Note: the PDK is modified. The flow below ran on ASAP7 with modified .lib files, in which the cells' delays, pin capacitances and power were randomly rescaled. The results are therefore not those of the original ASAP7. The other PDK files (.lef, .gds, wire RC) are unchanged.

### config.mk
export PLATFORM = asap7
export DESIGN_NAME = brush_motor_hbridge_pwm
export DESIGN_NICKNAME = d
export VERILOG_FILES = /design/src/rtl/brush_motor_hbridge_pwm.sv
export SDC_FILE = /design/constraint.sdc
export NUM_CORES = 1
export LEC_CHECK = 0
export ABC_AREA = 1
export BUFFER_PORTS_ARGS = -buffer_cell BUFx2_ASAP7_75t_R
export CAP_MARGIN = 40
export CORE_MARGIN = 2
export CORE_UTILIZATION = 54
export CORNER = WC
export DETAILED_ROUTE_END_ITERATION = 10
export GPL_ROUTABILITY_DRIVEN = 0
export PLACE_DENSITY = 0.78
export REMOVE_ABC_BUFFERS = 1
export SYNTH_ARGS = -nofsm -noshare
export SYNTH_HDL_FRONTEND = slang
export SYNTH_SLANG_ARGS = --single-unit
export TNS_END_PERCENT = 50
export WC_NLDM_LIB_FILES = /design/modified/asap7sc7p5t_AO_RVT_SS_nldm_211120.lib /design/modified/asap7sc7p5t_INVBUF_RVT_SS_nldm_220122.lib /design/modified/asap7sc7p5t_OA_RVT_SS_nldm_211120.lib /design/modified/asap7sc7p5t_SIMPLE_RVT_SS_nldm_211120.lib /design/modified/asap7sc7p5t_SEQ_RVT_SS_nldm_220123.lib
### constraint.sdc
# times in ps, capacitances in fF
create_clock -name csi_MCLK_clk -period 350 [get_ports csi_MCLK_clk]
set_input_delay 17.5 -clock csi_MCLK_clk [delete_from_list [all_inputs] [get_ports csi_MCLK_clk]]
set_output_delay 17.5 -clock csi_MCLK_clk [all_outputs]
set_load 0.5 [all_outputs]
### src/rtl/brush_motor_hbridge_pwm.sv
// rtl/brush_motor_hbridge_pwm.sv - H-bridge gate driver with PWM speed control and dead-time insertion.
// Optional fault input enabled by defining BRUSH_HBRIDGE_FAULT_EN.
module brush_motor_hbridge_pwm #(
   parameter int PWM_W    = 16,
   parameter int DT_W     = 8,
   parameter int DT_RESET = 16
) (
   input  logic        csi_MCLK_clk,
   input  logic        rsi_MRST_reset,
   input  logic [31:0] avs_ctrl_writedata,
   output logic [31:0] avs_ctrl_readdata,
   input  logic [1:0]  avs_ctrl_address,
   input  logic        avs_ctrl_write,
   input  logic        avs_ctrl_read,
   input  logic        hx_in,
   input  logic        hy_in,
`ifdef BRUSH_HBRIDGE_FAULT_EN
   input  logic        fault_n,
`endif
   output logic        gate_ah,
   output logic        gate_al,
   output logic        gate_bh,
   output logic        gate_bl
);

   typedef enum logic [1:0] {S_OFF = 2'd0, S_DEAD = 2'd1, S_RUN = 2'd2} state_t;

   localparam logic [1:0] M_COAST = 2'b00;
   localparam logic [1:0] M_REV   = 2'b01;
   localparam logic [1:0] M_FWD   = 2'b10;
   localparam logic [1:0] M_BRAKE = 2'b11;

   logic [PWM_W-1:0] period_reg, duty_reg;
   logic [DT_W-1:0]  dt_reg, dt_cnt, dt_load;
   logic [PWM_W-1:0] cnt, p_act, d_act;
   logic             pwm_on;
   state_t           state;
   logic [1:0]       mode_lat, mode_in;
   logic [3:0]       gates;
   logic             fault_latch, fault_hold;
   logic             unused_wdata;

   assign mode_in      = {hx_in, hy_in};
   assign dt_load      = (dt_reg == '0) ? DT_W'(1) : dt_reg;
   assign pwm_on       = (p_act != '0) && (cnt < d_act);
   assign unused_wdata = &{1'b0, avs_ctrl_writedata[31:PWM_W]};
   assign {gate_ah, gate_al, gate_bh, gate_bl} = gates;

   function automatic logic [3:0] gate_map(input logic [1:0] m, input logic on);
      case (m)
         M_FWD:   gate_map = {on, 1'b0, 1'b0, 1'b1};
         M_REV:   gate_map = {1'b0, 1'b1, on, 1'b0};
         M_BRAKE: gate_map = 4'b0101;
         default: gate_map = 4'b0000;
      endcase
   endfunction

`ifdef BRUSH_HBRIDGE_FAULT_EN
   logic fault_s1, fault_s2;

   // Synchronizer resets to "no fault"; a live low still latches two edges later.
   always_ff @(posedge csi_MCLK_clk) begin
      if (rsi_MRST_reset) begin
         fault_s1    <= 1'b1;
         fault_s2    <= 1'b1;
         fault_latch <= 1'b0;
      end else begin
         fault_s1 <= fault_n;
         fault_s2 <= fault_s1;
         if (!fault_s2)
            fault_latch <= 1'b1;
         else if (avs_ctrl_write && avs_ctrl_address == 2'd3 && avs_ctrl_writedata[0])
            fault_latch <= 1'b0;
      end
   end

   assign fault_hold = fault_latch | ~fault_s2;
`else
   assign fault_latch = 1'b0;
   assign fault_hold  = 1'b0;
`endif

   always_ff @(posedge csi_MCLK_clk) begin
      if (rsi_MRST_reset) begin
         period_reg <= '0;
         duty_reg   <= '0;
         dt_reg     <= DT_W'(DT_RESET);
      end else if (avs_ctrl_write) begin
         case (avs_ctrl_address)
            2'd0:    period_reg <= avs_ctrl_writedata[PWM_W-1:0];
            2'd1:    duty_reg   <= avs_ctrl_writedata[PWM_W-1:0];
            2'd2:    dt_reg     <= avs_ctrl_writedata[DT_W-1:0];
            default: ;
         endcase
      end
   end

   always_ff @(posedge csi_MCLK_clk) begin
      if (rsi_MRST_reset) begin
         avs_ctrl_readdata <= '0;
      end else if (avs_ctrl_read) begin
         case (avs_ctrl_address)
            2'd0:    avs_ctrl_readdata <= 32'(period_reg);
            2'd1:    avs_ctrl_readdata <= 32'(duty_reg);
            2'd2:    avs_ctrl_readdata <= 32'(dt_reg);
            default: avs_ctrl_readdata <= {27'd0, fault_latch, mode_lat, state};
         endcase
      end
   end

   // Active period/duty only reload at the wrap so a duty change never produces a runt pulse.
   always_ff @(posedge csi_MCLK_clk) begin
      if (rsi_MRST_reset) begin
         cnt   <= '0;
         p_act <= '0;
         d_act <= '0;
      end else if (p_act == '0 || cnt == p_act - 1'b1) begin
         cnt   <= '0;
         p_act <= period_reg;
         d_act <= duty_reg;
      end else begin
         cnt <= cnt + 1'b1;
      end
   end

   // Gates are loaded from the state being entered, so RUN outputs appear on the edge leaving DEAD.
   always_ff @(posedge csi_MCLK_clk) begin
      if (rsi_MRST_reset) begin
         state    <= S_OFF;
         mode_lat <= M_COAST;
         dt_cnt   <= '0;
         gates    <= 4'b0000;
      end else if (fault_hold) begin
         state    <= S_OFF;
         mode_lat <= M_COAST;
         gates    <= 4'b0000;
      end else begin
         case (state)
            S_OFF: begin
               gates <= 4'b0000;
               if (mode_in != M_COAST) begin
                  state    <= S_DEAD;
                  mode_lat <= mode_in;
                  dt_cnt   <= dt_load;
               end
            end
            S_DEAD: begin
               if (mode_in != mode_lat) begin
                  mode_lat <= mode_in;
                  dt_cnt   <= dt_load;
                  gates    <= 4'b0000;
               end else if (dt_cnt <= DT_W'(1)) begin
                  state <= (mode_lat == M_COAST) ? S_OFF : S_RUN;
                  gates <= gate_map(mode_lat, pwm_on);
               end else begin
                  dt_cnt <= dt_cnt - 1'b1;
                  gates  <= 4'b0000;
               end
            end
            S_RUN: begin
               if (mode_in != mode_lat) begin
                  state    <= S_DEAD;
                  mode_lat <= mode_in;
                  dt_cnt   <= dt_load;
                  gates    <= 4'b0000;
               end else begin
                  gates <= gate_map(mode_lat, pwm_on);
               end
            end
            default: begin
               state <= S_OFF;
               gates <= 4'b0000;
            end
         endcase
      end
   end

endmodule
### asap7_excerpts/config.mk
# Some lines of asap7/config.mk
# A value set with ?= is a default, which the design's own settings replace.
export DONT_USE_CELLS          = *x1p*_ASAP7* *xp*_ASAP7*
export DONT_USE_CELLS          += SDF* ICG*
export IO_PLACER_H             ?= M4
export IO_PLACER_V             ?= M5
export PLACE_DENSITY ?= 0.60
export MIN_ROUTING_LAYER       ?= M2
export MIN_CLK_ROUTING_LAYER   ?= M4
export MAX_ROUTING_LAYER       ?= M7
### asap7_excerpts/tech.lef
# Some lines of asap7/lef/asap7_tech_1x_201209.lef
LAYER M2
  TYPE ROUTING ;
  DIRECTION HORIZONTAL ;
  WIDTH 0.018 ;
  PITCH 0.045 0.036 ;
END M2
LAYER M3
  TYPE ROUTING ;
  DIRECTION VERTICAL ;
  PITCH 0.036 ;
  WIDTH 0.018 ;
END M3
LAYER M4
  TYPE ROUTING ;
  DIRECTION HORIZONTAL ;
  PITCH 0.048 ;
  WIDTH 0.024 ;
END M4
LAYER M5
  TYPE ROUTING ;
  DIRECTION VERTICAL ;
  PITCH 0.048 ;
  WIDTH 0.024 ;
END M5
LAYER M6
  TYPE ROUTING ;
  DIRECTION HORIZONTAL ;
  PITCH 0.064 ;
  WIDTH 0.032 ;
END M6
LAYER M7
  TYPE ROUTING ;
  DIRECTION VERTICAL ;
  PITCH 0.064 ;
  WIDTH 0.032 ;
  TYPE ROUTING ;
  DIRECTION VERTICAL ;
END M7
# Some lines of asap7/lef/asap7sc7p5t_28_R_1x_220121a.lef
SITE asap7sc7p5t
  CLASS CORE ;
  SIZE 0.054 BY 0.270 ;
END asap7sc7p5t
### asap7_excerpts/setRC.tcl
# Some lines of asap7/setRC.tcl
# kohm/um and fF/um, for estimates until the routed wires are extracted.
set_layer_rc -layer M2 -resistance 4.62311E-02 -capacitance 1.84542E-01
set_layer_rc -layer M3 -resistance 3.63251E-02 -capacitance 1.53955E-01
set_layer_rc -layer M4 -resistance 2.03083E-02 -capacitance 1.89434E-01
set_layer_rc -layer M5 -resistance 1.93005E-02 -capacitance 1.71593E-01
set_layer_rc -layer M6 -resistance 1.18619E-02 -capacitance 1.76146E-01
set_layer_rc -layer M7 -resistance 1.25311E-02 -capacitance 1.47030E-01
set_wire_rc -signal -resistance 3.23151E-02 -capacitance 1.73323E-01
set_wire_rc -clock -resistance 5.13971E-02 -capacitance 1.44549E-01
### asap7_excerpts/modified/cells.lib
/* Modified .lib (not the original ASAP7 values) */
/* An excerpt, not the whole library; the values are the modified ones that the flow read. It holds,
   for a selection of cell families, the type with the most total area after synthesis of run 1.
   Some cells of the worst setup path after layout of run 1 are included. Some of that path's arcs
   have their delay table, with only the index points near the path's slews and loads. The other
   tables are samples, cut to their first index points. Units and nominal conditions, the same in
   each file, are given once. Everything else is left out. */
/* /design/modified/asap7sc7p5t_AO_RVT_SS_nldm_211120.lib (modified) */
library (asap7sc7p5t_AO_RVT_SS_nldm_211120) {
  delay_model : table_lookup;
  capacitive_load_unit (1,ff);
  leakage_power_unit : "1pW";
  time_unit : "1ps";
  voltage_unit : "1V";
  nom_voltage : 0.63;
  lu_table_template (delay_template_7x7_x1) {
    variable_1 : input_net_transition;
    variable_2 : total_output_net_capacitance;
  }
  power_lut_template (power_template_7x7_x1) {
    variable_1 : input_transition_time;
    variable_2 : total_output_net_capacitance;
  }
  cell (AOI21x1_ASAP7_75t_R) {
    area : 0.11664;
    leakage_power () {
      value : 2550.37;
    }
    pin (Y) {
      direction : output;
      function : "(!A1 * !B) + (!A2 * !B)";
      timing () {
        related_pin : "A1";
        timing_sense : negative_unate;
        timing_type : combinational;
        cell_rise (delay_template_7x7_x1) {
          index_1 ("10, 20, 40");
          index_2 ("0.36, 0.72, 1.44, 2.88, 5.76");
          values ( \
            "6.74903, 8.01185, 10.4607, 15.1997, 24.566", \
            "7.89653, 9.221, 11.6827, 16.4648, 25.8862", \
            "9.35238, 10.9868, 13.8728, 18.8887, 28.3725" \
          );
        }
      }
      internal_power () {
        related_pin : "B";
        when : "(!A1 * !A2)";
        rise_power (power_template_7x7_x1) {
          index_1 ("5, 10, 20");
          index_2 ("0.36, 0.72, 1.44");
          values ( \
            "0.220717, 0.22342, 0.226049", \
            "0.216913, 0.218347, 0.222067", \
            "0.212523, 0.213935, 0.215578" \
          );
        }
      }
    }
    pin (A1) {
      direction : input;
      capacitance : 1.37946;
    }
    pin (A2) {
      direction : input;
      capacitance : 1.18637;
    }
    pin (B) {
      direction : input;
      capacitance : 1.42891;
    }
  }
}
/* /design/modified/asap7sc7p5t_INVBUF_RVT_SS_nldm_220122.lib (modified) */
library (asap7sc7p5t_INVBUF_RVT_SS_nldm_211120) {
  lu_table_template (delay_template_7x7_x1) {
    variable_1 : input_net_transition;
    variable_2 : total_output_net_capacitance;
  }
  cell (BUFx2_ASAP7_75t_R) {
    area : 0.0729;
    leakage_power () {
      value : 1904.76;
    }
    pin (Y) {
      direction : output;
      function : "A";
    }
    pin (A) {
      direction : input;
      capacitance : 0.55715;
    }
  }
  cell (BUFx3_ASAP7_75t_R) {
    area : 0.08748;
    pin (Y) {
      direction : output;
      function : "A";
      timing () {
        related_pin : "A";
        timing_sense : positive_unate;
        timing_type : combinational;
        cell_rise (delay_template_7x7_x1) {
          index_1 ("20, 40");
          index_2 ("1.44, 2.88");
          values ( \
            "15.2001, 17.2912", \
            "18.9552, 21.0703" \
          );
        }
      }
    }
    pin (A) {
      direction : input;
      capacitance : 0.646478;
    }
  }
  cell (INVx1_ASAP7_75t_R) {
    area : 0.04374;
    leakage_power () {
      value : 1350.67;
    }
    pin (Y) {
      direction : output;
      function : "!A";
      timing () {
        related_pin : "A";
        timing_sense : negative_unate;
        timing_type : combinational;
        cell_rise (delay_template_7x7_x1) {
          index_1 ("5, 10");
          index_2 ("0.72, 1.44, 2.88");
          values ( \
            "9.24051, 13.5997, 22.2072", \
            "10.8861, 15.2753, 23.8927" \
          );
        }
      }
    }
    pin (A) {
      direction : input;
      capacitance : 0.578766;
    }
  }
}
/* /design/modified/asap7sc7p5t_OA_RVT_SS_nldm_211120.lib (modified) */
library (asap7sc7p5t_OA_RVT_SS_nldm_211120) {
  lu_table_template (delay_template_7x7_x1) {
    variable_1 : input_net_transition;
    variable_2 : total_output_net_capacitance;
  }
  cell (OA21x2_ASAP7_75t_R) {
    area : 0.10206;
    leakage_power () {
      value : 3294.3;
    }
    pin (Y) {
      direction : output;
      function : "(A1 * B) + (A2 * B)";
      timing () {
        related_pin : "A1";
        timing_sense : positive_unate;
        timing_type : combinational;
        cell_rise (delay_template_7x7_x1) {
          index_1 ("5, 10, 20");
          index_2 ("1.44, 2.88");
          values ( \
            "18.4204, 21.9597", \
            "19.3543, 22.8985", \
            "21.4602, 24.9876" \
          );
        }
      }
    }
    pin (A1) {
      direction : input;
      capacitance : 0.687427;
    }
    pin (A2) {
      direction : input;
      capacitance : 0.727518;
    }
    pin (B) {
      direction : input;
      capacitance : 0.712355;
    }
  }
}
/* /design/modified/asap7sc7p5t_SIMPLE_RVT_SS_nldm_211120.lib (modified) */
library (asap7sc7p5t_SIMPLE_RVT_SS_nldm_211120) {
  lu_table_template (delay_template_7x7_x1) {
    variable_1 : input_net_transition;
    variable_2 : total_output_net_capacitance;
  }
  power_lut_template (power_template_7x7_x1) {
    variable_1 : input_transition_time;
    variable_2 : total_output_net_capacitance;
  }
  cell (AND2x2_ASAP7_75t_R) {
    area : 0.08748;
    leakage_power () {
      value : 2122.95;
    }
    pin (Y) {
      direction : output;
      function : "(A * B)";
      timing () {
        related_pin : "A";
        timing_sense : positive_unate;
        timing_type : combinational;
        cell_rise (delay_template_7x7_x1) {
          index_1 ("5, 10");
          index_2 ("1.44, 2.88");
          values ( \
            "22.382, 26.8698", \
            "23.5098, 27.9955" \
          );
        }
      }
    }
    pin (A) {
      direction : input;
      capacitance : 0.58622;
    }
    pin (B) {
      direction : input;
      capacitance : 0.642408;
    }
  }
  cell (MAJx2_ASAP7_75t_R) {
    area : 0.13122;
    leakage_power () {
      value : 3148.06;
    }
    pin (Y) {
      direction : output;
      function : "(A * B) + (A * C) + (B * C)";
      timing () {
        related_pin : "A";
        timing_sense : positive_unate;
        timing_type : combinational;
        cell_rise (delay_template_7x7_x1) {
          index_1 ("5, 10");
          index_2 ("1.44, 2.88, 5.76");
          values ( \
            "16.8063, 19.9277, 25.3332", \
            "17.6148, 20.7275, 26.1395" \
          );
        }
      }
    }
    pin (A) {
      direction : input;
      capacitance : 0.717085;
    }
    pin (B) {
      direction : input;
      capacitance : 1.34964;
    }
    pin (C) {
      direction : input;
      capacitance : 1.13858;
    }
  }
  cell (NAND2x1_ASAP7_75t_R) {
    area : 0.08748;
    leakage_power () {
      value : 1458.46;
    }
    pin (Y) {
      direction : output;
      function : "(!A) + (!B)";
      timing () {
        related_pin : "A";
        timing_sense : negative_unate;
        timing_type : combinational;
        cell_rise (delay_template_7x7_x1) {
          index_1 ("20, 40, 80");
          index_2 ("0.72, 1.44, 2.88, 5.76");
          values ( \
            "17.0706, 21.1015, 29.0068, 44.6331", \
            "22.7197, 27.336, 35.3786, 50.6964", \
            "30.6761, 36.9767, 47.3116, 63.5776" \
          );
        }
      }
      internal_power () {
        related_pin : "B";
        rise_power (power_template_7x7_x1) {
          index_1 ("5, 10");
          index_2 ("0.72, 1.44, 2.88");
          values ( \
            "0.238444, 0.245903, 0.251328", \
            "0.228652, 0.23799, 0.244458" \
          );
        }
      }
    }
    pin (A) {
      direction : input;
      capacitance : 0.860156;
    }
    pin (B) {
      direction : input;
      capacitance : 0.859733;
    }
  }
  cell (NOR2x1_ASAP7_75t_R) {
    area : 0.08748;
    leakage_power () {
      value : 1717.71;
    }
    pin (Y) {
      direction : output;
      function : "(!A * !B)";
    }
    pin (A) {
      direction : input;
      capacitance : 1.18466;
    }
    pin (B) {
      direction : input;
      capacitance : 1.20412;
    }
  }
  cell (NOR3x1_ASAP7_75t_R) {
    area : 0.16038;
    pin (Y) {
      direction : output;
      function : "(!A * !B * !C)";
      timing () {
        related_pin : "A";
        timing_sense : negative_unate;
        timing_type : combinational;
        cell_fall (delay_template_7x7_x1) {
          index_1 ("5, 10, 20, 40");
          index_2 ("0.72, 1.44, 2.88, 5.76, 11.52");
          values ( \
            "6.66019, 8.78136, 12.839, 20.6893, 36.3227", \
            "7.59046, 9.71785, 13.8116, 21.6948, 37.3597", \
            "9.60025, 11.6874, 15.8069, 23.7342, 39.4821", \
            "12.7314, 15.5781, 20.0263, 27.91, 43.6064" \
          );
        }
      }
    }
    pin (A) {
      direction : input;
      capacitance : 1.55818;
    }
    pin (B) {
      direction : input;
      capacitance : 1.51042;
    }
    pin (C) {
      direction : input;
      capacitance : 1.45357;
    }
  }
  cell (OR2x2_ASAP7_75t_R) {
    area : 0.08748;
    leakage_power () {
      value : 1724.87;
    }
    pin (Y) {
      direction : output;
      function : "(A) + (B)";
      timing () {
        related_pin : "A";
        timing_sense : positive_unate;
        timing_type : combinational;
        cell_rise (delay_template_7x7_x1) {
          index_1 ("5, 10");
          index_2 ("1.44, 2.88, 5.76");
          values ( \
            "15.6378, 18.8186, 24.5757", \
            "16.7666, 19.9445, 25.7197" \
          );
        }
      }
    }
    pin (A) {
      direction : input;
      capacitance : 0.577101;
    }
    pin (B) {
      direction : input;
      capacitance : 0.593922;
    }
  }
  cell (TIELOx1_ASAP7_75t_R) {
    area : 0.04374;
    leakage_power () {
      value : 1.96633;
    }
    pin (L) {
      direction : output;
      function : "0";
    }
  }
  cell (XOR2x2_ASAP7_75t_R) {
    area : 0.16038;
    leakage_power () {
      value : 3324.45;
    }
    pin (Y) {
      direction : output;
      function : "(A * !B) + (!A * B)";
      timing () {
        related_pin : "A";
        timing_sense : positive_unate;
        timing_type : combinational;
        when : "!B";
        cell_rise (delay_template_7x7_x1) {
          index_1 ("5, 10");
          index_2 ("1.44, 2.88");
          values ( \
            "21.3818, 25.3338", \
            "22.3246, 26.2682" \
          );
        }
      }
    }
    pin (A) {
      direction : input;
      capacitance : 1.08449;
    }
    pin (B) {
      direction : input;
      capacitance : 1.15348;
    }
  }
}
/* /design/modified/asap7sc7p5t_SEQ_RVT_SS_nldm_220123.lib (modified) */
library (asap7sc7p5t_SEQ_RVT_SS_nldm_220123) {
  lu_table_template (delay_template_7x7) {
    variable_1 : input_net_transition;
    variable_2 : total_output_net_capacitance;
  }
  power_lut_template (passive_power_template_7x1) {
    variable_1 : input_transition_time;
  }
  cell (DFFHQNx1_ASAP7_75t_R) {
    area : 0.2916;
    leakage_power () {
      value : 3400.1;
    }
    pin (QN) {
      direction : output;
      function : "IQN";
      timing () {
        related_pin : "CLK";
        timing_sense : non_unate;
        timing_type : rising_edge;
        cell_fall (delay_template_7x7) {
          index_1 ("10, 20");
          index_2 ("1.44, 2.88");
          values ( \
            "65.6199, 76.4854", \
            "68.6235, 79.4811" \
          );
        }
      }
    }
    pin (CLK) {
      direction : input;
      capacitance : 0.406441;
      internal_power () {
        when : "(!D * !QN)";
        fall_power (passive_power_template_7x1) {
          index_1 ("5, 10");
          values ( \
            "0.658901, 0.655831" \
          );
        }
      }
    }
    pin (D) {
      direction : input;
      capacitance : 0.477501;
    }
    ff (IQN,IQNN) {
      clocked_on : "CLK";
      next_state : "!D";
    }
  }
}
# results with the modified .lib
# After elaboration in Yosys (flattened, before gate mapping)
# Cells that the tools add are included.
[word_totals]
latchBits = 0
output_inout_bits = 36
elab_cells = 71
memories = 0
register_bits = 136
rom_bits = 0
in_bits = 40
ram_bits = 0
[op_classes]
eq_ne = 15
n_lt_le_gt_ge = 2
n_shift = 0
mux = 21
n_addsub = 3
multipliers = 0
bitwise = 0
n_div = 0
n_reduce_logical = 19
[ops]
columns = ["cell", "n"]
rows = [
  ["$pmux W16 S3", 1],
  ["$mux W8", 5],
  ["$pmux W8 S3", 1],
  ["$add A16 B1 Y16 const B", 1],
  ["$eq A16 B16 Y1", 1],
  ["$logic_not A16 Y1", 1],
  ["$lt A16 B16 Y1", 1],
  ["$reduce_bool A16 Y1", 1],
  ["$sub A16 B1 Y16 const B", 1],
  ["$mux W2", 7],
  ["$mux W4", 3],
  ["$pmux W4 S3", 1],
  ["$eq A2 B2 Y1 const B", 4],
  ["$le A8 B1 Y1 const B", 1],
  ["$logic_not A8 Y1", 1],
  ["$ne A2 B2 Y1 const B", 4],
  ["$pmux W4 S2", 1],
  ["$reduce_and A4 Y1", 2],
  ["$sub A8 B1 Y8 const B", 1],
  ["$eq A2 B1 Y1 const B", 3],
  ["$logic_not A2 Y1", 3],
  ["$pmux W2 S3", 1],
  ["$reduce_and A2 Y1", 3],
  ["$pmux W2 S2", 1],
  ["other kinds (9)", 11],
]

# Logic depth before layout (Yosys ltp)
# Gate-level depths: netlist of run 1.
[logic_depth]
ltp_word = 6
mapped_depth = 14
mapped_depth_nobuf = 12

# Least setup slack after synthesis of run 1
# No wires, ideal clock.
[synth_path]
path_type = "reg2reg"
startpoint = "reg p_act[6]"
endpoint = "reg p_act[0]"
required_ps = 326.5
arrival_time_ps = 323.2
path_stages_with_launch = 14
setup_slack_ps = 3.2
n_path_buf = 2
setup_time_ps = 23.5
synth_period_minus_slack_ps = 346.8
path_cell_list = "DFFHQNx1 > NAND2x2 > NOR2x1 > NAND2x2 > NOR2x1 > XOR2x2 > AOI21x1 > NAND2x1 > NOR2x1 > AOI21x1 > BUFx6f > BUFx4f > NAND2x1 > AOI21x1"
[synth_between]
elab_chain_len = 3
elab_cells_between_ends = 4
cone_classes = "add/sub: 1; eq/ne: 1; reduce/logical: 2"
[synth_lines]
columns = ["item", "line", "text"]
rows = [
  ["start: declaration", "35", "logic [PWM_W-1:0] cnt, p_act, d_act;"],
  ["start signal: assignment", "119", "p_act <= period_reg;"],
  ["$sub A16 B1 Y16", "117", "end else if (p_act == '0 || cnt == p_act - 1'b1) begin"],
  ["$eq A16 B16 Y1", "117", ""],
  ["$logic_or A1 B1 Y1 (*)", "117", ""],
]
# Every way passes the cells marked *; elsewhere a longest branch is shown, timed or not.
# A chain may end at the register's enable or synchronous reset.

# Worst setup path after layout of run 1
[layout_path]
startpoint = "reg p_act[1]"
endpoint = "reg p_act[13]"
# Same word-level chain as after synthesis.

# Cells and area after synthesis of run 1, for the excerpt's cell types
[synth_cell_usage]
columns = ["cell", "n", "area_um2"]
rows = [
  ["DFFHQNx1", 120, 34.992],
  ["AOI21x1", 56, 6.532],
  ["NAND2x1", 73, 6.386],
  ["OA21x2", 55, 5.613],
  ["INVx1", 125, 5.468],
  ["NOR2x1", 58, 5.074],
  ["BUFx2", 47, 3.426],
  ["OR2x2", 34, 2.974],
  ["XOR2x2", 15, 2.406],
  ["NOR3x1", 11, 1.764],
  ["MAJx2", 6, 0.787],
  ["AND2x2", 5, 0.437],
  ["BUFx3", 4, 0.350],
  ["TIELOx1", 1, 0.044],
  ["types not in the excerpt (26)", 190, 22.264],
  ["total", 800, 98.517],
]

# Slew, load and delay along the final worst setup path of run 1
# Loads are pin plus wire capacitance. Wire resistance can move a delay away from a plain table lookup.
[layout_launch]
path_type = "reg2reg"
launch_clock_arrival_ps = 65.8
[layout_path_arcs]
columns = ["cell", "pins", "edges", "wire_delay_in_ps", "input_slew_ps", "fanout", "output_load_fF", "arc_delay_ps", "t_out_ps"]
rows = [
  ["DFFHQNx1", "CLK -> QN", "rise -> fall", 0.0, 10.6, 2, 2.28, 72.1, 137.9],
  ["NAND2x2", "A -> Y", "fall -> rise", 0.1, 41.2, 3, 3.88, 30.2, 168.2],
  ["BUFx3", "A -> Y", "rise -> rise", 0.3, 35.8, 2, 1.33, 18.0, 186.5],
  ["BUFx2", "A -> Y", "rise -> rise", 0.1, 7.7, 1, 1.67, 14.6, 201.2],
  ["NOR3x1", "A -> Y", "rise -> fall", 0.2, 10.3, 3, 2.94, 13.9, 215.3],
  ["NAND2x1", "A -> Y", "fall -> rise", 0.2, 24.5, 1, 1.87, 24.8, 240.3],
  ["NOR3x1", "A -> Y", "rise -> fall", 0.3, 32.3, 1, 1.24, 13.3, 253.9],
  ["NOR2x1", "A -> Y", "fall -> rise", 0.1, 16.1, 1, 1.24, 11.5, 265.5],
  ["NOR2x1", "A -> Y", "rise -> fall", 0.1, 13.9, 1, 0.95, 9.1, 274.7],
  ["NAND2x1", "B -> Y", "fall -> rise", 0.1, 9.8, 1, 1.24, 14.6, 289.4],
  ["NOR2x1", "B -> Y", "rise -> fall", 0.1, 23.2, 1, 1.42, 11.3, 300.8],
  ["AOI21x1", "A1 -> Y", "fall -> rise", 0.1, 13.9, 3, 3.52, 17.7, 318.6],
  ["BUFx10", "A -> Y", "rise -> rise", 0.3, 31.3, 32, 33.84, 25.0, 343.8],
  ["NAND2x1", "B -> Y", "rise -> fall", 17.9, 64.3, 1, 1.47, 22.6, 384.4],
  ["AOI21x1", "A1 -> Y", "fall -> rise", 0.1, 25.6, 1, 0.58, 9.1, 393.6],
]
[layout_path_end]
arrival_time_ps = 393.6
required_ps = 397.4
setup_slack_ps = 3.8

# results with the modified .lib
==> results of run 1 <==
## cells by family (layout without fill, tap and decap cells)
logic type | count (synthesis) | in the layout
AO/OA/AOI/OAI | 246 | 246
XOR/XNOR | 25 | 25
adder cells (fa/ha/maj) | 6 | 6
buffers and inverters | 190 | 309
flip-flops | 120 | 120
other | 1 | 16
AND/OR/NAND/NOR | 212 | 212
## worst reg2reg max path: stages (launching register included)
cell	delay, ps
DFFHQNx1	72
NAND2x2	30
BUFx3	18
BUFx2	15
NOR3x1	14
NAND2x1	25
NOR3x1	14
NOR2x1	12
NOR2x1	9
NAND2x1	15
NOR2x1	11
AOI21x1	18
BUFx10	25
NAND2x1	41
AOI21x1	9
## per-stage QoR
step                      util, %  worst slack (ps)  hold slack (ps)  instances  TNS (ps)
after detailed placement     58.6              3.62             41.9        943         0
after CTS                    63.3              3.14             1.11       1021         0
final                        64.2              3.82             1.47       1032         0
after global placement       58.3              6.87             41.8        942         0
after global routing         64.2             -7.93             1.08       1032     -95.1
after floorplan                 -              -209             7.72        756     -7438
## worst max path at each step
stage	depth (start not counted)	slack, ps	to	start
final	14	4	p_act[13]$_SDFFE_PP0P_	p_act[1]$_SDFFE_PP0P_
after global routing	14	-8	p_act[13]$_SDFFE_PP0P_	p_act[1]$_SDFFE_PP0P_
after CTS	11	3	cnt[5]$_SDFF_PP0_	p_act[0]$_SDFFE_PP0P_
after detailed placement	11	4	cnt[5]$_SDFF_PP0_	p_act[0]$_SDFFE_PP0P_
after global placement	11	7	cnt[5]$_SDFF_PP0_	p_act[2]$_SDFFE_PP0P_
after floorplan	11	-209	cnt[12]$_SDFF_PP0_	p_act[6]$_SDFFE_PP0P_
## per-layer routing
| layer | track usage [%] | part of all wire (%) | vias up | wire length [µm] |
|---|---|---|---|---|
| M2 | 16.4 | 38 | 3759 | 727 |
| M7 | 0 | 0 | - | 0 |
| M6 | 0 | 0 | 0 | 0 |
| M5 | 1.98 | 2.8 | 0 | 54 |
| M1 | - | - | 2813 | - |
| M4 | 2.78 | 8.6 | 64 | 167 |
| M3 | 16.3 | 51 | 345 | 987 |
## power by group
part           switching [mW]  internal (mW)  total [mW]
clock                   0.126          0.354       0.480
combinational           0.246          0.236       0.483
sequential             0.0213          0.528       0.550
## area by class of cell
cell class              instances  area, µm²
inverters                     131       5.86
multi-input cells             489       53.2
clock inverters                 4      0.335
fillers                       884       63.8
flip-flops and latches        120       35.0
repair buffers                147       11.5
clock buffers                  27       4.69
well taps                      98       2.86
tie cells                      16      0.700
## cell usage in the layout (no fill, tap or decap), drive strengths merged, types with 3 or more instances in the layout
cell    netlist  final
OR2          34     34
AOI211        3      3
XOR2         15     15
AO22         11     11
AND3          5      5
OAI21        11     11
BUF          59    174
XNOR2        10     10
AOI221        5      5
AOI21        56     56
TIELO         1     16
INV         131    135
DFFHQN      120    120
OA21         55     55
AO21         52     52
AND2          5      5
MAJ           6      6
NOR2         60     60
OA211        40     40
NOR3         11     11
OR4           4      4
AOI22         6      6
OR3           5      5
NAND2        84     84
## timing repair
item / in CTS / in global routing
setup buffers: 0 / 10
setup endpoints to repair: 0 / 33
gates resized for setup: 0 / 12
hold endpoints to repair: 57 / 1
hold buffers: 47 / 1
==> key figures, run 1 <==
Status
  – Status: finished clean

Routing
  – Pre-antenna DRT Iters: 4
  – Via Count: 6981
  – Via density: 6.76
  – WL final: 1.94 mm
  – Initial DRC Count: between 100 and 150
  – Post-route DRC: 0
  – Detail Route Antenna Nets: 0
  – Wire per inst: 1.88 µm

Floorplanning
  – Die X: 17.5 µm
  – DIE AREA: 306 µm²
  – Core footprint: 178 µm²
  – Initial core utilization: 55.4%
  – Die Y: 17.5 µm
  – I/O pins: 76
  – Num rows: 49

Critical path
  – Kind of start point of the critical path: flop
  – Worst Path Required: about 400 ps
  – Sum of buffers and inverters on the critical path: 3
  – Delay-heaviest family, CP: simple AND/OR/NAND/NOR gates
  – WS Path Type: flop to flop
  – CP peak stage delay: 72 ps
  – Worst R2R Path Depth: 14
  – Reg-to-reg startpoint: p_act[1]$_SDFFE_PP0P_
  – Reg2reg setup slack: ~3.8 ps
  – Worst-path maximum fanout: 32
  – Slowest cell on the critical path: DFFHQNx1
  – Crit path DAT: 394 ps
  – FF-to-FF End: p_act[13]$_SDFFE_PP0P_
  – Crit end category: flop
  – CP Cell Sequence: NAND2x2, BUFx3, BUFx2, NOR3x1, NAND2x1, NOR3x1, NOR2x1, NOR2x1, NAND2x1, NOR2x1, AOI21x1, BUFx10, NAND2x1, AOI21x1

Clock tree
  – Worst-skew pair later-pin latency: 67 ps
  – CTS Buf Count: 17
  – H-tree levels: 4
  – TritonCTS clock tree: built
  – Clock Root Buffer: BUFx4
  – Clock buffer depth: 2
  – Register clock-pin slew on the reported worst setup and hold paths: 11 ps
  – CTS sink count: 120

Yosys
  – Largest family of logic cells by synthesized area: compound AO/OA/AOI/OAI gates
  – Top cells by area, synth: DFFHQNx1, AOI21x1, NAND2x1, OA21x2, INVx1
  – Synth warnings: 1
  – Ys async rst share: 0%
  – Post-Syn Area: approximately 99 µm²
  – Count leader, synth: INVx1
  – Adder-cell share of the synthesized area: 0.799%
  – Synthesis-stage register bit count: 120
  – Register area share after synthesis: 35.5%
  – Avg Inst Size Synth: 0.123 µm²
  – Synth cell types: 40
  – Syn Inst Count: 800
  – Commonest register cell after synthesis: DFFHQNx1
  – Synth top cells by count: INVx1, DFFHQNx1, NAND2x1
  – XOR/XNOR Fraction of Synth Area: 4.08%
  – Area leader, netlist: DFFHQNx1
  – Top-area cell type share of the netlist area: 35.5%
  – Compound-cell area share of the yosys netlist: 28.0%
  – Simple-gate share of the synthesized area: 20.7%

Global routing
  – Total GRT Usage: a little under 8%
  – First-pass GRT wire length: 3.14 mm
  – GR Overflow Total: 0
  – Vias in the first global route: 6709
  – Largest net degree at the start of global routing: a little over 60

STA
  – Post-layout min period: approximately 350 ps
  – Final setup violation count: 0
  – Fin Clk Skew: 5.42 ps
  – RSZ-0062 raised after global routing: true
  – Fmax: around 2900 MHz
  – Endpoints failing hold: 0
  – Worst-Margin Slew: about 210 ps
  – Slew headroom: a little over a third
  – Final slew viol count: 0
  – Final period utilization: ~99%

Worst hold path
  – Hold Crit Class: primary input to flop
  – Worst hold path endpoint: gates[0]$_SDFF_PP0_
  – Min-delay src: rsi_MRST_reset
  – Hold path depth: 5

Pwr
  – Total power: 1.51 mW
  – VDD IR max: roughly 4.8 mV
  – Pleak: 1780 nW
  – Ratio of total power to cell area: about 13000 mW/mm²

Cells and area
  – Diode count: 0
  – Final instance area: 114 µm²
  – Synth-to-Final Area Change: 15.9%
  – Share of cells above drive strength 1: 39.8%
  – Layout net count: 962

Placed design
  – DP HPWL: 1.41 mm
  – Placement Cell Area: between 100 and 150 µm²
  – # port buffers: between 40 and 50

Job
  – Number of max-cap violations: 0
Power figures use the tool's default switching activity.
==> run 2, diff against run 1 <==
--- a/config.mk
+++ b/config.mk
@@ -6,14 +6,16 @@
 export NUM_CORES = 1
 export LEC_CHECK = 0
 export ABC_AREA = 1
-export BUFFER_PORTS_ARGS = -buffer_cell BUFx2_ASAP7_75t_R
 export CAP_MARGIN = 40
+export CELL_PAD_IN_SITES_DETAIL_PLACEMENT = 1
+export CELL_PAD_IN_SITES_GLOBAL_PLACEMENT = 1
 export CORE_MARGIN = 2
 export CORE_UTILIZATION = 54
 export CORNER = WC
 export DETAILED_ROUTE_END_ITERATION = 10
+export DONT_BUFFER_PORTS = 1
 export GPL_ROUTABILITY_DRIVEN = 0
-export PLACE_DENSITY = 0.78
+export PLACE_DENSITY_LB_ADDON = 0.1
 export REMOVE_ABC_BUFFERS = 1
 export SYNTH_ARGS = -nofsm -noshare
 export SYNTH_HDL_FRONTEND = slang
==> constraint.sdc (replaced) <==
# times in ps, capacitances in fF
create_clock -name csi_MCLK_clk -period 430 [get_ports csi_MCLK_clk]
set_input_delay 21.5 -clock csi_MCLK_clk [delete_from_list [all_inputs] [get_ports csi_MCLK_clk]]
set_output_delay 21.5 -clock csi_MCLK_clk [all_outputs]
set_load 0.5 [all_outputs]
# results with the modified .lib
==> run 2 against run 1 <==
Against the previous run:
- setup slack improved by 35 ps
- clock skew increased by 1.2 ps
- sequential share of layout area increased by 0.72 points
- register-to-register slack improved by 35 ps
- design area decreased by 2.3%
- sequential power decreased by 18%
- core utilization decreased by 1.5 points
- flip-flop and latch count unchanged
- critical path depth decreased by 3
- clock power about the same
- cell count decreased by 3.8%
- largest cell class unchanged
==> key figures, run 2 (same netlist as run 1, synthesis figures left out) <==
Clock tree
  – H-tree levels: 4 (unchanged)
  – CTS sink count: 120 (unchanged)
  – Post-CTS setup buffer count: 0 (unchanged)
  – Hold-fix buffers, CTS: 89 (+89%)
  – Clock Root Buffer: BUFx4
  – CTS Buf Count: 17 (unchanged)
  – TritonCTS clock tree: built
  – Register clock-pin slew on the reported worst setup and hold paths: 12 ps (+2 ps)
  – Clock buffer depth: 2 (unchanged)
  – Worst-skew pair later-pin latency: 69 ps (+2 ps)

Critical path
  – Crit path to: cnt[5]$_SDFF_PP0_
  – Most frequent cell on the critical path: NOR2x1
  – Slowest cell on the critical path: DFFHQNx1
  – FF-to-FF End: cnt[5]$_SDFF_PP0_
  – Kind of start point of the critical path: flop
  – Delay-heaviest family, CP: simple AND/OR/NAND/NOR gates
  – Crit path DAT: 438 ps (+44 ps)
  – Worst-path maximum fanout: 33 (+3.1%)
  – Critical path depth in cells: 11 (-3)
  – Worst R2R Path Depth: 11 (-3)
  – CP startpoint: p_act[6]$_SDFFE_PP0P_
  – Crit end category: flop
  – Reg2reg setup slack: 39 ps (+35 ps)
  – WS Path Type: flop to flop
  – Reg-to-reg startpoint: p_act[6]$_SDFFE_PP0P_
  – Sum of buffers and inverters on the critical path: 1 (-2)
  – CP Cell Sequence: NAND2x2, NOR2x1, NAND2x2, NOR2x1, XOR2x2, AOI21x1, NAND2x1, NOR2x1, AOI21x1, BUFx3, AND3x1
  – Worst Path Required: 477 ps (+79 ps)
  – CP peak stage delay: 89 ps (+17 ps)

Global routing
  – M2 usage: 18.1% (+1.8 points)
  – GR Overflow Total: 0 (unchanged)
  – Total GRT Usage: 8.87% (+1.1 points)
  – M3 usage: 19.1% (+2.8 points)
  – Largest net degree at the start of global routing: 62 (unchanged)
  – Vias in the first global route: 6877 (+2.5%)
  – First-pass GRT wire length: 3.49 mm (+11%)
  – M4 Resource Use GR: 3.48% (+0.70 points)
  – Most used routing layer: M3

Routing
  – Wire per inst: 2.23 µm (+19%)
  – Via density: 6.97 (+3.0%)
  – Detail Route Antenna Nets: 0 (unchanged)
  – Initial DRC Count: 155 (+18%)
  – Via Count: 6917 (-0.92%)
  – Pre-antenna DRT Iters: 4 (unchanged)
  – Post-route DRC: 0 (unchanged)
  – WL M4: 179 µm (+7.2%)
  – Routed wl M3: 1.15 mm (+16%)
  – M2 WL: 828 µm (+14%)
  – WL final: 2.22 mm (+14%)

Cells and area
  – Share of cells above drive strength 1: 36.4% (-3.4 points)
  – Synth-to-Final Area Change: 13.2%
  – Commonest non-fill, non-tap cell in the layout: INVx1
  – Diode count: 0 (unchanged)
  – Commonest non-fill, non-tap cells in the layout: INVx1, DFFHQNx1, BUFx2
  – Final Util: 62.7% (-1.5 points)
  – Layout net count: 922 (-4.2%)

Floorplanning
  – Initial core utilization: 55.4% (unchanged)
  – I/O pins: 76 (unchanged)
  – Die Y: 17.5 µm (unchanged)
  – Num rows: 49 (unchanged)
  – Die X: 17.5 µm (unchanged)
  – Core footprint: 178 µm² (unchanged)
  – DIE AREA: 306 µm² (unchanged)

Job
  – Number of max-cap violations: 0 (unchanged)

Pwr
  – Clk pwr share: 37.6% (+5.8 points)
  – P_int: 0.933 mW (-17%)
  – Net Switching: 0.333 mW (-15%)
  – Total power: 1.27 mW (-16%)
  – Sw frac: 26.3% (+0.26 points)
  – Pleak: 1730 nW (-2.5%)
  – Comb power frac: 27.0% (-4.9 points)
  – Ratio of total power to cell area: 11400 mW/mm² (-14%)
  – VDD IR max: 4.05 mV (-15%)
  – Sequential power share: 35.4% (-0.9 points)

STA
  – RSZ-0062 raised after global routing: false
  – Post-layout min period: 391 ps (+45.0 ps)
  – Final setup violation count: 0 (unchanged)
  – Final period utilization: 91.0% (-7.9 points)
  – Worst-Margin Slew: 211 ps (+5.59 ps)
  – Endpoints failing hold: 0 (unchanged)
  – Fin Clk Skew: 6.67 ps (+1.25 ps)
  – Fmax: 2560 MHz (-12%)
  – Final slew viol count: 0 (unchanged)
  – Slew headroom: 34.1% (-1.7 points)

Placed design
  – # port buffers: 0 (-100%)
  – DP HPWL: 1.43 mm (+1.3%)

Worst hold path
  – Hold Crit Class: primary input to flop

Status
  – Status: finished clean
-- run 2: worst register-to-register path, stage by stage, from the launching register on --
cell      delay, ps
DFFHQNx1         89
NAND2x2          45
NOR2x1           18
NAND2x2          23
NOR2x1           14
XOR2x2           34
AOI21x1           7
NAND2x1          16
NOR2x1           12
AOI21x1          17
BUFx3            44
AND3x1           54
-- run 2: power by group through the flow --
stage | combinational [mW] | sequential [mW] | clock [mW]
final | 0.342 | 0.449 | 0.477
after global routing | 0.357 | 0.450 | 0.486
after CTS | 0.342 | 0.449 | 0.477
after detailed placement | 0.317 | 0.456 | 0
after global placement | 0.313 | 0.455 | 0
after floorplan | 0.278 | 0.455 | 0
-- run 2: routing by layer --
metal / vias up / share of wire [%]
M1: 2733 / -
M2: 3829 / 37
M3: 298 / 52
M4: 57 / 8.1
M5: 0 / 2.6
M6: 0 / 0
M7: - / 0
-- run 2: how the worst min path moves through the flow --
stage                                      from                                 to  cells after the start
after CTS                   avs_ctrl_address[0]  avs_ctrl_readdata[2]$_SDFFE_PP0P_                      4
after global routing      avs_ctrl_writedata[5]             dt_reg[5]$_SDFFE_PP0P_                      4
after floorplan                  rsi_MRST_reset              d_act[0]$_SDFFE_PP0P_                      1
after global placement            avs_ctrl_read  avs_ctrl_readdata[0]$_SDFFE_PP0P_                      1
final                       avs_ctrl_address[0]  avs_ctrl_readdata[1]$_SDFFE_PP0P_                      3
after detailed placement          avs_ctrl_read  avs_ctrl_readdata[0]$_SDFFE_PP0P_                      1
-- run 2: cell type report --
cell class	instances	area, µm²
Fill cell	1345	66.4
Multi-Input combinational cell	489	52.8
Sequential cell	120	35.0
Timing Repair Buffer	107	8.00
Inverter	131	5.86
Clock buffer	21	5.12
Tap cell	98	2.86
Clock inverter	11	1.22
Tie cell	16	0.700
-- run 2: metrics by stage --
stage          setup WS [ps]  setup TNS [ps]  cells  cell area [µm²]  hold slack [ps]
4_1_cts                 45.0               0    991              111            0.269
3_3_place_gp            48.1               0    870             98.4             18.9
3_5_place_dp            43.4               0    870             98.4             19.2
5_1_grt                 20.9               0    993              112            0.483
6_report                38.8               0    993              112             2.42
2_1_floorplan           -129           -3588    756             94.3             11.7
==> run 3, diff against run 2 <==
--- a/config.mk
+++ b/config.mk
@@ -9,7 +9,7 @@
 export CAP_MARGIN = 40
 export CELL_PAD_IN_SITES_DETAIL_PLACEMENT = 1
 export CELL_PAD_IN_SITES_GLOBAL_PLACEMENT = 1
-export CORE_MARGIN = 2
+export CORE_MARGIN = 1.5
 export CORE_UTILIZATION = 54
 export CORNER = WC
 export DETAILED_ROUTE_END_ITERATION = 10
# results with the modified .lib
==> run 3 against run 2 <==
Against the previous run:
- critical path depth up 1
- worst hold slack better by 1.0 ps
- register-to-register slack worse by 4 ps
- design area up 0.41%
- wire length up 0.59%
- cell count down 0.10%
- count of clock-buffer cells in the layout up 2
- clock power up 5.7%
- maximum frequency down 1.0%
- critical endpoint is now d_act[10]$_SDFFE_PP0P_
==> key figures, run 3 (same netlist as run 1, synthesis figures left out) <==
Floorplanning
  – Initial core utilization: 55.4% (unchanged)
  – Num rows: 49 (unchanged)
  – I/O pins: 76 (unchanged)
  – Die Y: 16.5 µm (-5.7%)
  – Die X: 16.5 µm (-5.7%)
  – DIE AREA: 272 µm² (-11%)
  – Core footprint: 178 µm² (unchanged)

Cells and area
  – Synth-to-Final Area Change: 13.6%
  – Commonest non-fill, non-tap cells in the layout: INVx1, DFFHQNx1, BUFx2
  – Final instance area: 112 µm² (+0.41%)
  – Layout net count: 921 (-0.11%)
  – Commonest non-fill, non-tap cell in the layout: INVx1
  – Diode count: 0 (unchanged)
  – Final Util: 62.9% (+0.25 points)
  – Share of cells above drive strength 1: 36.4% (-0.071 points)

STA
  – Final slew viol count: 0 (unchanged)
  – Final setup violation count: 0 (unchanged)
  – Post-layout min period: 395 ps (+4.05 ps)
  – RSZ-0062 raised after global routing: false
  – Endpoints failing hold: 0 (unchanged)
  – Final period utilization: 91.9% (+0.94 points)
  – Fin Clk Skew: 5.56 ps (-1.12 ps)
  – Slew headroom: 33.5% (-0.54 points)
  – Worst-Margin Slew: 213 ps (+1.72 ps)
  – Fmax: 2530 MHz (-1.0%)

Pwr
  – Pleak: 1740 nW (+0.20%)
  – Clk pwr share: 38.9% (+1.3 points)
  – Sequential power share: 34.6% (-0.8 points)
  – Comb power frac: 26.5% (-0.5 points)
  – Net Switching: 0.330 mW (-0.72%)
  – Sw frac: 25.5% (-0.76 points)
  – Ratio of total power to cell area: 11600 mW/mm² (+1.8%)
  – P_int: 0.964 mW (+3.3%)
  – Total power: 1.30 mW (+2.2%)
  – VDD IR max: 4.48 mV (+11%)

Worst hold path
  – Hold Crit Class: primary input to flop
  – Hold path depth: 4 (+1)
  – Min-delay src: hy_in
  – Worst hold path endpoint: state[1]$_SDFFE_PP0P_

Global routing
  – Largest net degree at the start of global routing: 41 (-34%)
  – First-pass GRT wire length: 3.52 mm (+0.92%)
  – Total GRT Usage: 10.2% (+1.3 points)
  – GR Overflow Total: 0 (unchanged)
  – Vias in the first global route: 6878 (+0.015%)

Routing
  – Pre-antenna DRT Iters: 4 (unchanged)
  – Wire per inst: 2.25 µm (+0.69%)
  – Detail Route Antenna Nets: 0 (unchanged)
  – WL final: 2.23 mm (+0.59%)
  – M2 WL: 837 µm (+1.1%)
  – Via density: 7.00 (+0.45%)
  – Post-route DRC: 0 (unchanged)
  – Initial DRC Count: 90 (-42%)
  – WL M4: 181 µm (+1.1%)
  – Via Count: 6941 (+0.35%)
  – Routed wl M3: 1.16 mm (+1.0%)
  – Top routing layer in use: M5

Critical path
  – Reg-to-reg startpoint: p_act[4]$_SDFFE_PP0P_
  – Reg2reg setup slack: 35 ps (-4 ps)
  – Worst-path maximum fanout: 32 (-3.0%)
  – WS Path Type: flop to flop
  – Crit path DAT: 443 ps (+5 ps)
  – Worst Path Required: 478 ps (about the same)
  – Slowest cell on the critical path: DFFHQNx1
  – CP Cell Sequence: NAND2x2, INVx2, NAND2x2, NOR3x1, NAND2x1, AOI21x1, NAND2x1, NOR2x1, AOI21x1, BUFx3, NAND2x1, AOI21x1
  – CP peak stage delay: 88 ps (about the same)
  – Kind of start point of the critical path: flop
  – FF-to-FF End: d_act[10]$_SDFFE_PP0P_
  – Worst R2R Path Depth: 12 (+1)
  – Crit end category: flop

Clock tree
  – Register clock-pin slew on the reported worst setup and hold paths: 12 ps (about the same)
  – CTS sink count: 120 (unchanged)
  – H-tree levels: 4 (unchanged)
  – CTS Buf Count: 17 (unchanged)
  – Clock buffer depth: 2 (unchanged)
  – Worst-skew pair later-pin latency: 67 ps (-2 ps)
  – TritonCTS clock tree: built
  – Clock Root Buffer: BUFx4
  – Post-CTS setup buffer count: 0 (unchanged)
  – Hold-fix buffers, CTS: 89 (unchanged)

Status
  – Status: finished clean

Placed design
  – DP HPWL: 1.44 mm (about the same)
  – # port buffers: 0 (unchanged)
  – Placement Cell Area: 98.3 µm² (-0.10%)

Job
  – Number of max-cap violations: 0 (unchanged)
run 3: cell count changes in the layout (fill, tap and decap cells not counted), sizes merged:
cell	change
INV	-3
BUF	+1
CKINVDC	+1
run 3: metal layers:
layer / up-vias / track usage, %
M1: 2731 / -
M2: 3808 / 21.8
M3: 343 / 22.2
M4: 59 / 3.42
M5: 0 / 1.72
M6: 0 / 0
M7: - / 0
run 3: power groups by stage:
stage	sequential, mW	combinational, mW	clock, mW
after floorplan	0.455	0.278	0
after global placement	0.456	0.313	0
after detailed placement	0.456	0.317	0
after CTS	0.449	0.343	0.505
after global routing	0.450	0.357	0.515
final	0.449	0.343	0.504
run 3: final cells by class:
class | count | area (µm²)
Sequential cell | 120 | 35.0
Fill cell | 1348 | 65.9
Inverter | 131 | 5.86
Tie cell | 16 | 0.700
Tap cell | 98 | 2.86
Timing Repair Buffer | 106 | 7.90
Clock inverter | 9 | 1.27
Multi-Input combinational cell | 489 | 52.8
Clock buffer | 23 | 5.63
run 3: how the worst max path moves through the flow:
| stage | from | endpoint | cells after the start |
|---|---|---|---|
| floorplan | p_act[6]$_SDFFE_PP0P_ | cnt[12]$_SDFF_PP0_ | 11 |
| global placement | p_act[0]$_SDFFE_PP0P_ | cnt[5]$_SDFF_PP0_ | 11 |
| detailed placement | p_act[4]$_SDFFE_PP0P_ | p_act[9]$_SDFFE_PP0P_ | 12 |
| CTS | p_act[4]$_SDFFE_PP0P_ | p_act[2]$_SDFFE_PP0P_ | 12 |
| global route | p_act[6]$_SDFFE_PP0P_ | cnt[5]$_SDFF_PP0_ | 11 |
| finish | p_act[4]$_SDFFE_PP0P_ | d_act[10]$_SDFFE_PP0P_ | 12 |
run 3: worst max-delay path, delay by kind of cell (launching register included):
family	cells	cell delay, ps
flops	1	88
compound gates	3	38
simple gates	7	169
buf+inv	2	59
run 3: metrics by stage:
stage	setup slack, ps	hold WS, ps	cells	TNS (ps)
final	34.8	3.42	992	0
after global routing	21.2	0.779	992	0
after CTS	41.6	0.462	990	0
after detailed placement	41.6	17.5	869	0
after global placement	47.8	17.8	869	0
after floorplan	-129	11.7	756	-3588
